$ cat src/rtl/sum_accumulator.sv
// sum_accumulator
//
// Accumulates COUNT signed samples per block from an upstream adder and
// presents each block total on a registered output. Accumulation of the
// next block carries on while the previous total waits for the consumer;
// only the final sample of a block can stall, and only while an older
// result is still unconsumed.
//
// Handshakes: a transfer happens on a rising edge where valid && ready are
// both high. The producer holds its data stable while valid && !ready. out_acc
// and out_sat are stable while out_valid && !out_ready.
//
// Parameters:
//   IN_WIDTH   width of the signed input sample
//   ACC_WIDTH  width of the signed accumulator and output (>= IN_WIDTH)
//   COUNT      samples per block (>= 2)
//
// Ports:
//   clk        rising-edge clock
//   rst        synchronous, active-high reset (discards partial block and
//              any pending result)
//   in_sum     signed input sample
//   in_valid   sample present
//   in_ready   sample accepted this cycle (combinational from cnt, out_valid,
//              out_ready only)
//   out_acc    signed block total
//   out_valid  out_acc/out_sat valid
//   out_ready  consumer takes the result this cycle
//   out_sat    a clamp occurred inside this block
//
// Build option:
//   SUM_ACCUMULATOR_SAT_EN  when defined, every addition clamps to the
//                           ACC_WIDTH signed range and out_sat reports any
//                           clamp within the block. When undefined, additions
//                           wrap modulo 2^ACC_WIDTH and out_sat is tied 0.

module sum_accumulator #(
    parameter int IN_WIDTH  = 18,
    parameter int ACC_WIDTH = 24,
    parameter int COUNT     = 8
) (
    input  logic                 clk,
    input  logic                 rst,
    input  logic [IN_WIDTH-1:0]  in_sum,
    input  logic                 in_valid,
    output logic                 in_ready,
    output logic [ACC_WIDTH-1:0] out_acc,
    output logic                 out_valid,
    input  logic                 out_ready,
    output logic                 out_sat
);

    localparam int CNT_W = $clog2(COUNT);
    localparam logic [CNT_W-1:0] LAST = CNT_W'(COUNT - 1);

    logic [ACC_WIDTH-1:0] acc;
    logic [CNT_W-1:0]     cnt;

    logic signed [IN_WIDTH-1:0]  in_s;
    logic        [ACC_WIDTH-1:0] in_ext;
    logic        [ACC_WIDTH-1:0] next_acc;
    logic                        add_sat;
    logic                        last;
    logic                        accept;
    logic                        final_accept;

    assign last         = (cnt == LAST);
    // Only the final sample of a block needs the result register to be free.
    assign in_ready     = !(last && out_valid && !out_ready);
    assign accept       = in_valid && in_ready;
    assign final_accept = accept && last;

    // Sign extension of the sample to accumulator width.
    assign in_s   = in_sum;
    assign in_ext = ACC_WIDTH'(in_s);

`ifdef SUM_ACCUMULATOR_SAT_EN
    localparam logic [ACC_WIDTH-1:0] ACC_MAX = {1'b0, {(ACC_WIDTH-1){1'b1}}};
    localparam logic [ACC_WIDTH-1:0] ACC_MIN = {1'b1, {(ACC_WIDTH-1){1'b0}}};

    // One guard bit: overflow when the top two bits of the widened sum differ.
    logic [ACC_WIDTH:0] wide;

    always_comb begin
        wide     = {acc[ACC_WIDTH-1], acc} + {in_ext[ACC_WIDTH-1], in_ext};
        next_acc = wide[ACC_WIDTH-1:0];
        add_sat  = 1'b0;
        if (wide[ACC_WIDTH] != wide[ACC_WIDTH-1]) begin
            add_sat  = 1'b1;
            next_acc = wide[ACC_WIDTH] ? ACC_MIN : ACC_MAX;
        end
    end
`else
    always_comb begin
        next_acc = acc + in_ext;
        add_sat  = 1'b0;
    end
`endif

    always_ff @(posedge clk) begin
        if (rst) begin
            acc       <= '0;
            cnt       <= '0;
            out_acc   <= '0;
            out_valid <= 1'b0;
        end else begin
            if (accept) begin
                if (last) begin
                    out_acc <= next_acc;
                    acc     <= '0;
                    cnt     <= '0;
                end else begin
                    acc <= next_acc;
                    cnt <= cnt + 1'b1;
                end
            end
            // A fresh result wins over consumption of the old one.
            if (final_accept) begin
                out_valid <= 1'b1;
            end else if (out_ready) begin
                out_valid <= 1'b0;
            end
        end
    end

`ifdef SUM_ACCUMULATOR_SAT_EN
    logic sat_sticky;
    logic sat_q;

    always_ff @(posedge clk) begin
        if (rst) begin
            sat_sticky <= 1'b0;
            sat_q      <= 1'b0;
        end else if (accept) begin
            if (last) begin
                sat_q      <= sat_sticky | add_sat;
                sat_sticky <= 1'b0;
            end else begin
                sat_sticky <= sat_sticky | add_sat;
            end
        end
    end

    assign out_sat = sat_q;
`else
    assign out_sat = 1'b0;
`endif

endmodule

$ cat config.mk
export PLATFORM = asap7
export DESIGN_NAME = sum_accumulator
export DESIGN_NICKNAME = d
export VERILOG_FILES = /design/src/rtl/sum_accumulator.sv
export SDC_FILE = /design/constraint.sdc
export NUM_CORES = 1
export LEC_CHECK = 0
export ABC_AREA = 1
export ABC_CLOCK_PERIOD_IN_PS = 465
export BUFFER_PORTS_ARGS = -buffer_cell BUFx2_ASAP7_75t_R
export CAP_MARGIN = 25
export CORE_ASPECT_RATIO = 0.8
export CORE_MARGIN = 0.75
export CORE_UTILIZATION = 48
export CORNER = WC
export CTS_BUF_LIST = BUFx4_ASAP7_75t_R BUFx8_ASAP7_75t_R
export DETAILED_ROUTE_END_ITERATION = 12
export PLACE_DENSITY = 0.78
export REMOVE_ABC_BUFFERS = 1
export SLEW_MARGIN = 40
export SYNTH_ARGS = -nofsm -noshare
export SYNTH_HDL_FRONTEND = slang
export SYNTH_SLANG_ARGS = --single-unit
$ cat constraint.sdc
# times in ps, capacitances in fF
create_clock -name clk -period 465 [get_ports clk]
set_input_delay 46.5 -clock clk [delete_from_list [all_inputs] [get_ports clk]]
set_output_delay 46.5 -clock clk [all_outputs]
set_load 2 [all_outputs]
### Word-level counts from Yosys, hierarchy flattened

Cells that the tools add are included.

| operators by class | value |
|---|---|
| $add $sub $neg | 2 |
| equality and inequality tests | 1 |
| muxes and demuxes | 4 |
| reductions and logical operators | 8 |

Operators with widths:

| cell | count |
|---|---|
| 24-bit adder | 1 |
| 24-bit 2-to-1 mux | 1 |
| 1-bit logical AND | 4 |
| 3-bit by 1-bit adder with 3-bit output, second input constant | 1 |
| 3-bit == test, second input constant | 1 |
| 3-bit 2-to-1 mux | 1 |
| 1-bit logical NOT | 2 |
| 1-bit 2-to-1 mux | 2 |
| 2-bit AND reduction | 1 |
| 2-bit nonzero test | 1 |

| word-level totals | value |
|---|---|
| flip-flop bits (word level) | 52 |
| word-level logic and storage cells | 19 |

### Longest topological paths before layout

Gate-level depths: netlist of run 1.

| depth | value |
|---|---|
| depth in word-level cells | 7 |
| mapped depth | 12 |

### Least setup slack after synthesis of run 1

Ideal clock, no wire load.

| timing | value |
|---|---|
| path type | register -> register |
| from | register acc[1] |
| to | register acc[10] |
| path slack | 2.9 ps |
| data required time | 456.3 ps |
| arrival | 453.4 ps |
| stages on the path, launching flop included | 11 |
| path buffers | 0 |
| setup time | 8.7 ps |
| path through | DFFHQNx1 INVx1 FAx1 INVx1 NAND3x1 INVx1 OAI21x1 OAI21x1 XOR2x1 AO21x1 AND2x2 |

| on the way | value |
|---|---|
| longest elaborated chain between the ends | 2 |

Ends and longest elaborated chain:

| item | RTL line | text |
|---|---|---|
| from (decl) | 56 | `logic [ACC_WIDTH-1:0] acc;` |
| from (signal assigned) | 113 | `acc <= next_acc;` |
| 24-bit adder | 95 | `next_acc = acc + in_ext;` |
| 24-bit 2-to-1 mux | 108 | `if (last) begin` |

Every way passes these cells.
A chain may end at the register's enable or synchronous reset.

### Worst setup path in the final report of run 1

| timing | value |
|---|---|
| from | register acc[12] |
| to | register acc[13] |

Same word-level chain as after synthesis.

==> results.sh, run 1 <==
export IMPL_clk_pin_slew_ps=48
export IMPL_synth_seq_cells=52
export IMPL_synthFlopType="DFFHQNx1"
export IMPL_vias=4562
export IMPL_critPathKind="flop to flop"
export IMPL_synth_area_sq_um=65.22
export IMPL_ys_warn_count=1
export IMPL_synth_area_top_cells="DFFHQNx1, AOI21x1, NOR2x1"
export IMPL_htree_levels=2
export IMPL_multi_input_area_sq_um=43.96
export IMPL_cts_tree="built"
export IMPL_post_route_min_period_ps=449.2
export IMPL_drc=0
export IMPL_cts_buffers=5
export IMPL_die_area_sq_um=173.3
export IMPL_worstPathArrival_ps=511
export IMPL_final_layout_size_suffix_gt1_share_pct=30.84
export IMPL_routed_wl_mm=1.250
export IMPL_synth_distinct_cells=38
export IMPL_path_buf_inv=0
export IMPL_drv_slew=0
export IMPL_setup_violations=0
export IMPL_fin_util_pct=53.76
export IMPL_power_density_nw_per_um2=4526
export IMPL_r2r_end="acc[13]"
export IMPL_worst_pin_slew_ps=150.4
export IMPL_syn_inst=556
export IMPL_diodes=0
export IMPL_cap_violations=0
export IMPL_max_stage_delay_ps=108
export IMPL_status="finished clean"
export IMPL_grt_ovfl_total=0
export IMPL_clock_latency_ps=88
export IMPL_nets=638
export IMPL_crit_cells=9
export IMPL_area_growth_pct=10.06
export IMPL_grt_max_degree=19
export IMPL_ys_seq_area_share_pct=23.25
export IMPL_path_max_fanout=4
export IMPL_avgViaCountPerCell=6.592
export IMPL_synth_most_common_cell="INVx1"
export IMPL_slowest_stage="DFFHQNx1"
export IMPL_routed_wl_m3_um=551
export IMPL_crit_path_end_kind="flop"
export IMPL_synth_avg_cell_area_sq_um=0.1173
export IMPL_track_usage_pct=9.146
export IMPL_numPortBuffers=47
export IMPL_regArea_sq_um=15.16
export IMPL_routedWlPerCell_um=1.806
export IMPL_async_flop_share_pct=0
export IMPL_die_h_um=11.93
export IMPL_coreArea_sq_um=133.5
export IMPL_clk_path_buf_depth=2
export IMPL_clock_skew_final_ps=7.911
export IMPL_cp_top_family="simple AND/OR/NAND/NOR gates"
export IMPL_max_freq_mhz=2226
export IMPL_dr_wl_m4_um=129
export IMPL_worst_r2r_cell_count=9
export IMPL_synth_top_area_share_pct=23.25
export IMPL_hp_class="primary input to flop"
export IMPL_ios=49
export IMPL_nFillCells=679
export IMPL_fin_crit_sh_pct=96.60
export IMPL_start_util_pct=48.84
export IMPL_start_kind="flop"
export IMPL_p_leak_nw=849.8
export IMPL_worstPathCellList="XNOR2x2 > NAND2x2 > NOR2x2 > AND2x2 > NAND2x1 > NAND2x1 > XOR2x2 > NAND2x1 > AOI21x1"
export IMPL_cts_hold_buf=0
export IMPL_wl_m2_um=540
export IMPL_drt_iter0_markers=43
export IMPL_setup_tns_ps=0
export IMPL_clockRootBuffer="BUFx4"
export IMPL_ant_nets=0
export IMPL_rows=38
export IMPL_synth_top_area_cell="DFFHQNx1"
export IMPL_grt_first_pass_wirelength_mm=2.030
export IMPL_crit_required_ps=527
export IMPL_rr_startpoint="acc[12]"
export IMPL_dieWidth_um=14.53
export IMPL_rsz0062_at_grt="yes"
export IMPL_ir_drop_uv=1687
export IMPL_crit_end="acc[13]"
export IMPL_drt_pass1_iter_count=3
export IMPL_slew_headroom_pct=53.00
export IMPL_finalHoldViolations=0
export IMPL_setup_worst_path_start="acc[12]"
export IMPL_cpMostUsedCell="NAND2x1"
export IMPL_gp_congestion=0.5882
export IMPL_cts_sinks=52
export IMPL_grt_pass1_vias=4322
export IMPL_ys_top_cells_by_count="INVx1, NOR2x1, AOI21x1"
export IMPL_hpwlAfterDp_mm=1.037
export IMPL_ff2ff_setup_slack_ps=16
## logic make-up (layout without fill, tap and decap cells)
family | count (synthesis) | count (layout) | share of synthesized area [%]
XOR/XNOR | 47 | 47 | 11.71
adder cells (fa/ha/maj) | 2 | 2 | 0.5142
other | 1 | 1 | 0.06707
flip-flops | 52 | 52 | 23.25
buffers and inverters | 114 | 174 | 9.278
AO/OA/AOI/OAI | 166 | 166 | 29.38
AND/OR/NAND/NOR | 174 | 174 | 25.80
## sequential cells by signal, summed over array words and instances (netlist names)
signal	cells
acc	24
out_acc	24
out_valid	1
cnt	3
## timing repair
action,CTS,global route
gates resized for setup,0,1
setup buffers,0,7
endpoints found under the setup margin,0,11
## layout make-up
| type | instances | area share (%) |
|---|---|---|
| multi-input combinational | 389 | 61.24 |
| sequential | 52 | 21.13 |
| timing repair buffer | 66 | 6.866 |
| inverter | 100 | 6.317 |
| tap | 76 | 3.088 |
| clock buffer | 7 | 1.198 |
| clock inverter | 1 | 0.1016 |
| tie | 1 | 0.06094 |
## worst min path at each step
stage | from | slack, ps | end | cells after the start
6_report | out_ready | 5 | out_valid | 3
4_1_cts | out_ready | 4 | out_valid | 3
3_3_place_gp | out_acc[23] | 76 | out_acc[23] | 1
5_1_grt | out_ready | 4 | out_valid | 3
3_5_place_dp | out_acc[16] | 78 | out_acc[16] | 1
2_1_floorplan | rst | 38 | acc[13] | 1
## metal layers
layer,track usage (%),share of wire [%],vias to the layer above
M1,-,-,1866
M2,23.35,43,2458
M3,17.16,44,212
M4,2.349,10,26
M5,1.566,2.2,0
M6,0,0,0
M7,0,0,-
## power by group
part | total (mW) | leakage, nW | internal (mW) | switching, mW
sequential | 0.120 | 136 | 0.112 | 0.00701
clock | 0.0612 | 15.9 | 0.0273 | 0.0339
combinational | 0.144 | 697 | 0.0614 | 0.0820
total | 0.325 | 850 | 0.201 | 0.123
## worst register-to-register path, delay by kind of cell (launching register included)
family,cells,stage delay [ps]
and+or+nand+nor,6,162
xor gates and xnor gates,2,134
DFF,1,108
AOI/OAI and AO/OA,1,19
## metrics by stage
stage | std cells | worst slack [ps] | power, mW | cell area [sq um] | hold slack, ps
2_1_floorplan | 542 | -6.058 | 0.2455 | 63.69 | 37.82
3_3_place_gp | 677 | 14.62 | 0.2638 | 70.29 | 76.04
3_5_place_dp | 677 | 5.198 | 0.2655 | 70.29 | 77.86
4_1_cts | 685 | 6.015 | 0.3232 | 71.22 | 4.139
5_1_grt | 692 | -4.375 | 0.3361 | 71.78 | 4.265
6_report | 692 | 15.79 | 0.3249 | 71.78 | 4.964
## layout by cell type, fill, tap and decap left out, types with 9 or more instances in the layout
cell and n:
NAND2x1 52, OAI21x1 40, NOR2x1 67, BUFx2 62
NAND2x2 9, AND2x2 25, AO22x1 13, XNOR2x2 17
INVx1 89, AOI21x1 57, INVx2 11, XOR2x2 23
AO22x2 9, AO21x1 31, DFFHQNx1 52
(Power assumes the default switching activity.)
==> run 2: changes to the inputs <==
--- a/config.mk
+++ b/config.mk
@@ -7,7 +7,6 @@
 export LEC_CHECK = 0
 export ABC_AREA = 1
 export ABC_CLOCK_PERIOD_IN_PS = 465
-export BUFFER_PORTS_ARGS = -buffer_cell BUFx2_ASAP7_75t_R
 export CAP_MARGIN = 25
 export CORE_ASPECT_RATIO = 0.8
 export CORE_MARGIN = 0.75
@@ -15,7 +14,8 @@
 export CORNER = WC
 export CTS_BUF_LIST = BUFx4_ASAP7_75t_R BUFx8_ASAP7_75t_R
 export DETAILED_ROUTE_END_ITERATION = 12
-export PLACE_DENSITY = 0.78
+export DONT_BUFFER_PORTS = 1
+export PLACE_DENSITY = 0.75
 export REMOVE_ABC_BUFFERS = 1
 export SLEW_MARGIN = 40
 export SYNTH_ARGS = -nofsm -noshare
==> run 2 against run 1 <==
Critical path depth down 1. Sequential share of layout area up 0.95 points. Highest routed layer unchanged. Largest cell class unchanged. Via count down 2.9%. Wire length down 0.80%. Maximum frequency down 0.31%. Final cell count down 5.8%. Combinational power down 3%. Global-route usage down 0.16 points.
==> results.sh, run 2 (same netlist as run 1, synthesis figures left out) <==
export IMPL_status="finished clean"
export IMPL_ant_nets=0
export IMPL_routed_wl_mm=1.240
export IMPL_routedWlPerCell_um=1.902
export IMPL_grt_ovfl_total=0
export IMPL_post_route_min_period_ps=450.6
export IMPL_setup_tns_ps=0
export IMPL_hpwlAfterDp_mm=1.029
export IMPL_max_stage_delay_ps=116
export IMPL_final_layout_size_suffix_gt1_share_pct=25.87
export IMPL_drt_pass1_iter_count=2
export IMPL_ios=49
export IMPL_final_common_cell="INVx1"
export IMPL_die_h_um=11.93
export IMPL_cap_violations=0
export IMPL_cp_top_family="compound AO/OA/AOI/OAI gates"
export IMPL_grt_pass1_vias=4124
export IMPL_grt_first_pass_wirelength_mm=1.976
export IMPL_start_kind="flop"
export IMPL_pre_cts_ws_ps=11.74
export IMPL_diodes=0
export IMPL_clockRootBuffer="BUFx4"
export IMPL_rows=38
export IMPL_path_buf_inv=0
export IMPL_cts_buffers=5
export IMPL_numPortBuffers=0
export IMPL_crit_path_end_kind="flop"
export IMPL_max_freq_mhz=2219
export IMPL_htree_levels=2
export IMPL_finalHoldViolations=0
export IMPL_timing_final_ws_setup_ps=14.41
export IMPL_nets=598
export IMPL_final_cell_mix="INVx1, NOR2x1, AOI21x1, NAND2x1, DFFHQNx1"
export IMPL_slew_headroom_pct=56.86
export IMPL_worstPathCellList="XOR2x1 > NOR2x1 > AOI21x1 > OAI21x1 > AOI21x1 > XOR2x1 > AO21x1 > AND2x4"
export IMPL_power_density_nw_per_um2=4581
export IMPL_clk_pin_slew_ps=46
export IMPL_clock_latency_ps=87
export IMPL_drc=0
export IMPL_start_util_pct=48.84
export IMPL_slowest_stage="DFFHQNx1"
export IMPL_grt_max_degree=17
export IMPL_cts_tree="built"
export IMPL_fin_crit_sh_pct=96.90
export IMPL_cts_resized=0
export IMPL_drt_iter0_markers=65
export IMPL_cts_sinks=52
export IMPL_critPathKind="flop to flop"
export IMPL_worstPathArrival_ps=519
export IMPL_worst_pin_slew_ps=138.0
export IMPL_track_usage_pct=8.990
export IMPL_dieWidth_um=14.53
export IMPL_avgViaCountPerCell=6.793
export IMPL_clk_path_buf_depth=2
export IMPL_nFillCells=722
export IMPL_coreArea_sq_um=133.5
export IMPL_clock_skew_final_ps=6.623
export IMPL_holdWs_ps=0.2936
export IMPL_die_area_sq_um=173.3
export IMPL_ir_drop_uv=1535
export IMPL_hp_class="primary input to flop"
export IMPL_drv_slew=0
export IMPL_p_leak_nw=778.3
export IMPL_path_max_fanout=4
export IMPL_setup_violations=0
export IMPL_area_growth_pct=5.344
export IMPL_gp_congestion=0.5907
export IMPL_reg_top3="acc: 24 flops, out_acc: 24 flops, cnt: 3 flops"
export IMPL_vias=4429
export IMPL_rsz0062_at_grt="yes"
export IMPL_crit_required_ps=534
==> run 2: cell types whose count changed in the layout (fill, tap and decap cells not counted) <==
cell	previous run	this run
BUFx8	2	1
BUFx3	3	2
INVx3	1	0
INVx2	11	12
BUFx2	62	23
INVx1	89	90
==> run 2: final cells by class <==
class,instances,area [sq um],area share [%]
tap,76,2.216,3.226
clock inverter,2,0.1166,0.1698
sequential,52,15.16,22.07
tie,1,0.04374,0.06367
multi-input combinational,389,43.96,63.99
timing repair buffer,26,1.997,2.907
clock buffer,6,0.6853,0.9975
inverter,100,4.520,6.579
==> run 2: worst register-to-register path, stage by stage (launching register included) <==
cell and delay, ps:
DFFHQNx1 116, XOR2x1 59, NOR2x1 36, AOI21x1 41, OAI21x1 33, AOI21x1 38, XOR2x1 46, AO21x1 34
AND2x4 28
==> run 2: repair_timing <==
item	in CTS	in global routing
endpoints found under the hold margin	19	1
setup buffers	0	10
endpoints found under the setup margin	0	12
hold buffers	3	1
==> run 2: metrics by stage <==
| stage | std cells | power (mW) | util (%) | area, sq um |
|---|---|---|---|---|
| global placement | 630 | 0.2576 | 50.08 | 66.86 |
| finish | 652 | 0.3147 | 51.45 | 68.70 |
| global route | 652 | 0.3261 | 51.45 | 68.70 |
| CTS | 641 | 0.3123 | 50.84 | 67.88 |
| floorplan | 542 | 0.2455 | - | 63.69 |
| detailed placement | 630 | 0.2590 | 50.08 | 66.86 |
==> run 2: worst paths after layout <==
check | slack (ps) | start | depth (start not counted) | to
worst max-delay path | 14 | acc[5] | 8 | acc[11]
worst max register to register | 14 | acc[5] | 8 | acc[11]
worst min register to register | 77 | out_acc[20] | 1 | out_acc[20]
worst min-delay path | 0.3 | in_sum[1] | 3 | out_acc[1]
==> run 2: per-layer routing <==
metal | GRT usage (%) | wire length [um] | vias to the layer above
M2 | 22.82 | 534 | 2402
M4 | 2.901 | 138 | 23
M5 | 1.417 | 28 | 0
M7 | 0 | 0 | -
M6 | 0 | 0 | 0
M1 | - | - | 1784
M3 | 16.57 | 538 | 220
==> run 2: report_power, final <==
part	internal (mW)	total, mW	switching [mW]
Clock	0.0219	0.0553	0.0334
Combinational	0.0605	0.140	0.0787
Sequential	0.112	0.120	0.00710
Total	0.195	0.315	0.119
==> run 3: changes to the inputs <==
--- a/config.mk
+++ b/config.mk
@@ -6,7 +6,7 @@
 export NUM_CORES = 1
 export LEC_CHECK = 0
 export ABC_AREA = 1
-export ABC_CLOCK_PERIOD_IN_PS = 465
+export ABC_CLOCK_PERIOD_IN_PS = 460
 export CAP_MARGIN = 25
 export CORE_ASPECT_RATIO = 0.8
 export CORE_MARGIN = 0.75
@@ -15,7 +15,7 @@
 export CTS_BUF_LIST = BUFx4_ASAP7_75t_R BUFx8_ASAP7_75t_R
 export DETAILED_ROUTE_END_ITERATION = 12
 export DONT_BUFFER_PORTS = 1
-export PLACE_DENSITY = 0.75
+export PLACE_DENSITY = 0.72
 export REMOVE_ABC_BUFFERS = 1
 export SLEW_MARGIN = 40
 export SYNTH_ARGS = -nofsm -noshare
==> constraint.sdc (replaced) <==
# times in ps, capacitances in fF
create_clock -name clk -period 460 [get_ports clk]
set_input_delay 46 -clock clk [delete_from_list [all_inputs] [get_ports clk]]
set_output_delay 46 -clock clk [all_outputs]
set_load 2 [all_outputs]
==> run 3 against run 2 <==
Power grew 1.9%. Critical path type unchanged. Largest power group unchanged. Highest routed layer unchanged. Utilization grew 0.47 points. Via count grew 1.8%. Largest cell class unchanged.
==> results.sh, run 3 (same netlist as run 1, synthesis figures left out) <==
export IMPL_status="finished clean"
export IMPL_clock_latency_ps=89
export IMPL_cpMostUsedCell="NAND2x1"
export IMPL_crit_cells=9
export IMPL_crit_path_end_kind="flop"
export IMPL_setup_violations=0
export IMPL_reg_top3="acc: 24 flops, out_acc: 24 flops, cnt: 3 flops"
export IMPL_htree_levels=2
export IMPL_power_density_nw_per_um2=4625
export IMPL_routedWlPerCell_um=1.962
export IMPL_routed_wl_mm=1.293
export IMPL_clockRootBuffer="BUFx4"
export IMPL_ios=49
export IMPL_post_route_min_period_ps=452.4
export IMPL_worstPathArrival_ps=517
export IMPL_fin_util_pct=51.92
export IMPL_fin_crit_sh_pct=98.34
export IMPL_hp_class="primary input to flop"
export IMPL_critPathKind="flop to flop"
export IMPL_area_growth_pct=6.305
export IMPL_drv_slew=0
export IMPL_dpl_cell_count=632
export IMPL_wl_m2_um=554
export IMPL_grt_max_degree=17
export IMPL_nFillCells=724
export IMPL_drt_iter0_markers=60
export IMPL_grt_ovfl_total=0
export IMPL_clk_path_buf_depth=2
export IMPL_grt_first_pass_wirelength_mm=2.065
export IMPL_final_layout_size_suffix_gt1_share_pct=27.27
export IMPL_holdPathStages=3
export IMPL_vias=4510
export IMPL_rsz0062_at_grt="yes"
export IMPL_start_util_pct=48.84
export IMPL_final_cell_mix="INVx1, NOR2x1, AOI21x1, DFFHQNx1, NAND2x1"
export IMPL_slowest_stage="DFFHQNx1"
export IMPL_pwr_share_seq_pct=37.7
export IMPL_grt_pass1_vias=4209
export IMPL_clk_pin_slew_ps=46
export IMPL_numPortBuffers=0
export IMPL_path_buf_inv=0
export IMPL_avgViaCountPerCell=6.844
export IMPL_p_leak_nw=790.8
export IMPL_drt_pass1_iter_count=3
export IMPL_pre_cts_ws_ps=10.97
export IMPL_rows=38
export IMPL_max_stage_delay_ps=115
export IMPL_drc=0
export IMPL_nets=605
export IMPL_cts_buffers=5
export IMPL_cts_tree="built"
export IMPL_worst_pin_slew_ps=140.3
export IMPL_timing_final_ws_setup_ps=7.640
export IMPL_hpwlAfterDp_mm=1.045
export IMPL_cp_top_family="simple AND/OR/NAND/NOR gates"
export IMPL_die_area_sq_um=173.3
export IMPL_clock_skew_final_ps=7.393
export IMPL_path_max_fanout=4
export IMPL_coreArea_sq_um=133.5
export IMPL_worstPathCellList="XNOR2x2 > NAND2x1 > NOR2x1 > AND2x2 > NAND2x1 > NAND2x1 > XOR2x2 > NAND2x1 > AOI21x1"
export IMPL_dr_wl_m4_um=151
export IMPL_gp_congestion=0.5810
export IMPL_final_common_cell="INVx1"
export IMPL_ant_nets=0
export IMPL_track_usage_pct=9.439
export IMPL_cts_sinks=52
export IMPL_finalHoldViolations=0
export IMPL_clock_power_share_pct=17.6
export IMPL_p_switching_mw=0.1216
export IMPL_finalNonFillerCells=659
export IMPL_worst_r2r_cell_count=9
export IMPL_start_kind="flop"
export IMPL_diodes=0
export IMPL_routed_wl_m3_um=550
export IMPL_swShare_pct=37.93
export IMPL_slew_headroom_pct=56.17
export IMPL_ir_drop_uv=1671
export IMPL_die_h_um=11.93
export IMPL_pwr_share_comb_pct=44.7
export IMPL_p_int_mw=0.1983
export IMPL_max_freq_mhz=2211
export IMPL_cap_violations=0
export IMPL_crit_required_ps=525
export IMPL_dieWidth_um=14.53
==> run 3: changes by cell type in the layout (fill, tap and decap cells not counted) <==
cell and delta:
BUFx2 +5, BUFx3 +2, INVx1 -2, INVx2 +2
NAND2x1 -1, NAND2x2 +1
==> run 3: metal layers <==
metal	GRT usage (%)	part of all wire (%)	vias up
M1	-	-	1799
M2	24.06	43	2423
M3	17.12	43	253
M4	2.832	12	35
M5	2.013	2.9	0
M6	0	0	0
M7	0	0	-
==> run 3: area by class of cell <==
class / instances / area [sq um] / share of cell area, %
multi-input combinational: 389 / 44.02 / 63.49
timing repair buffer: 33 / 2.537 / 3.659
inverter: 100 / 4.549 / 6.562
clock buffer: 6 / 0.6853 / 0.9884
tap: 76 / 2.216 / 3.197
clock inverter: 2 / 0.1166 / 0.1682
tie: 1 / 0.04374 / 0.06309
sequential: 52 / 15.16 / 21.87
==> run 3: final timing paths <==
| check | start | endpoint | slack, ps |
|---|---|---|---|
| min reg2reg | out_acc[14] | out_acc[14] | 77 |
| min | out_ready | out_valid | 3 |
| max reg2reg | acc[5] | acc[13] | 8 |
| max | acc[5] | acc[13] | 8 |
==> run 3: worst register-to-register path: stages, from the launching register on <==
cell and delay [ps]:
DFFHQNx1 115, XNOR2x2 76, NAND2x1 32, NOR2x1 27, AND2x2 40, NAND2x1 28
NAND2x1 20, XOR2x2 55, NAND2x1 16, AOI21x1 20
==> run 3: power groups by stage <==
stage	logic [mW]	clock network, mW	registers (mW)
CTS	0.139	0.0571	0.121
floorplan	0.123	0	0.125
finish	0.143	0.0563	0.121
detailed placement	0.137	0	0.126
global route	0.150	0.0602	0.121
global placement	0.136	0	0.125
==> run 3: what timing repair did <==
| item | in CTS | in global routing |
|---|---|---|
| resized for setup | 0 | 3 |
| setup endpoints to repair | 0 | 17 |
| setup buffers | 0 | 14 |
| hold buffers | 5 | 0 |
| hold endpoints to repair | 21 | 0 |
==> run 3: stage by stage <==
stage          TNS, ps  total power, mW  cell area (sq um)  hold slack (ps)
2_1_floorplan   -76.46           0.2482              63.69            37.32
3_3_place_gp         0           0.2611              67.01            40.26
3_5_place_dp         0           0.2624              67.01            40.71
4_1_cts              0           0.3174              68.18            1.709
5_1_grt         -26.34           0.3320              69.33            2.071
6_report             0           0.3207              69.33            2.796
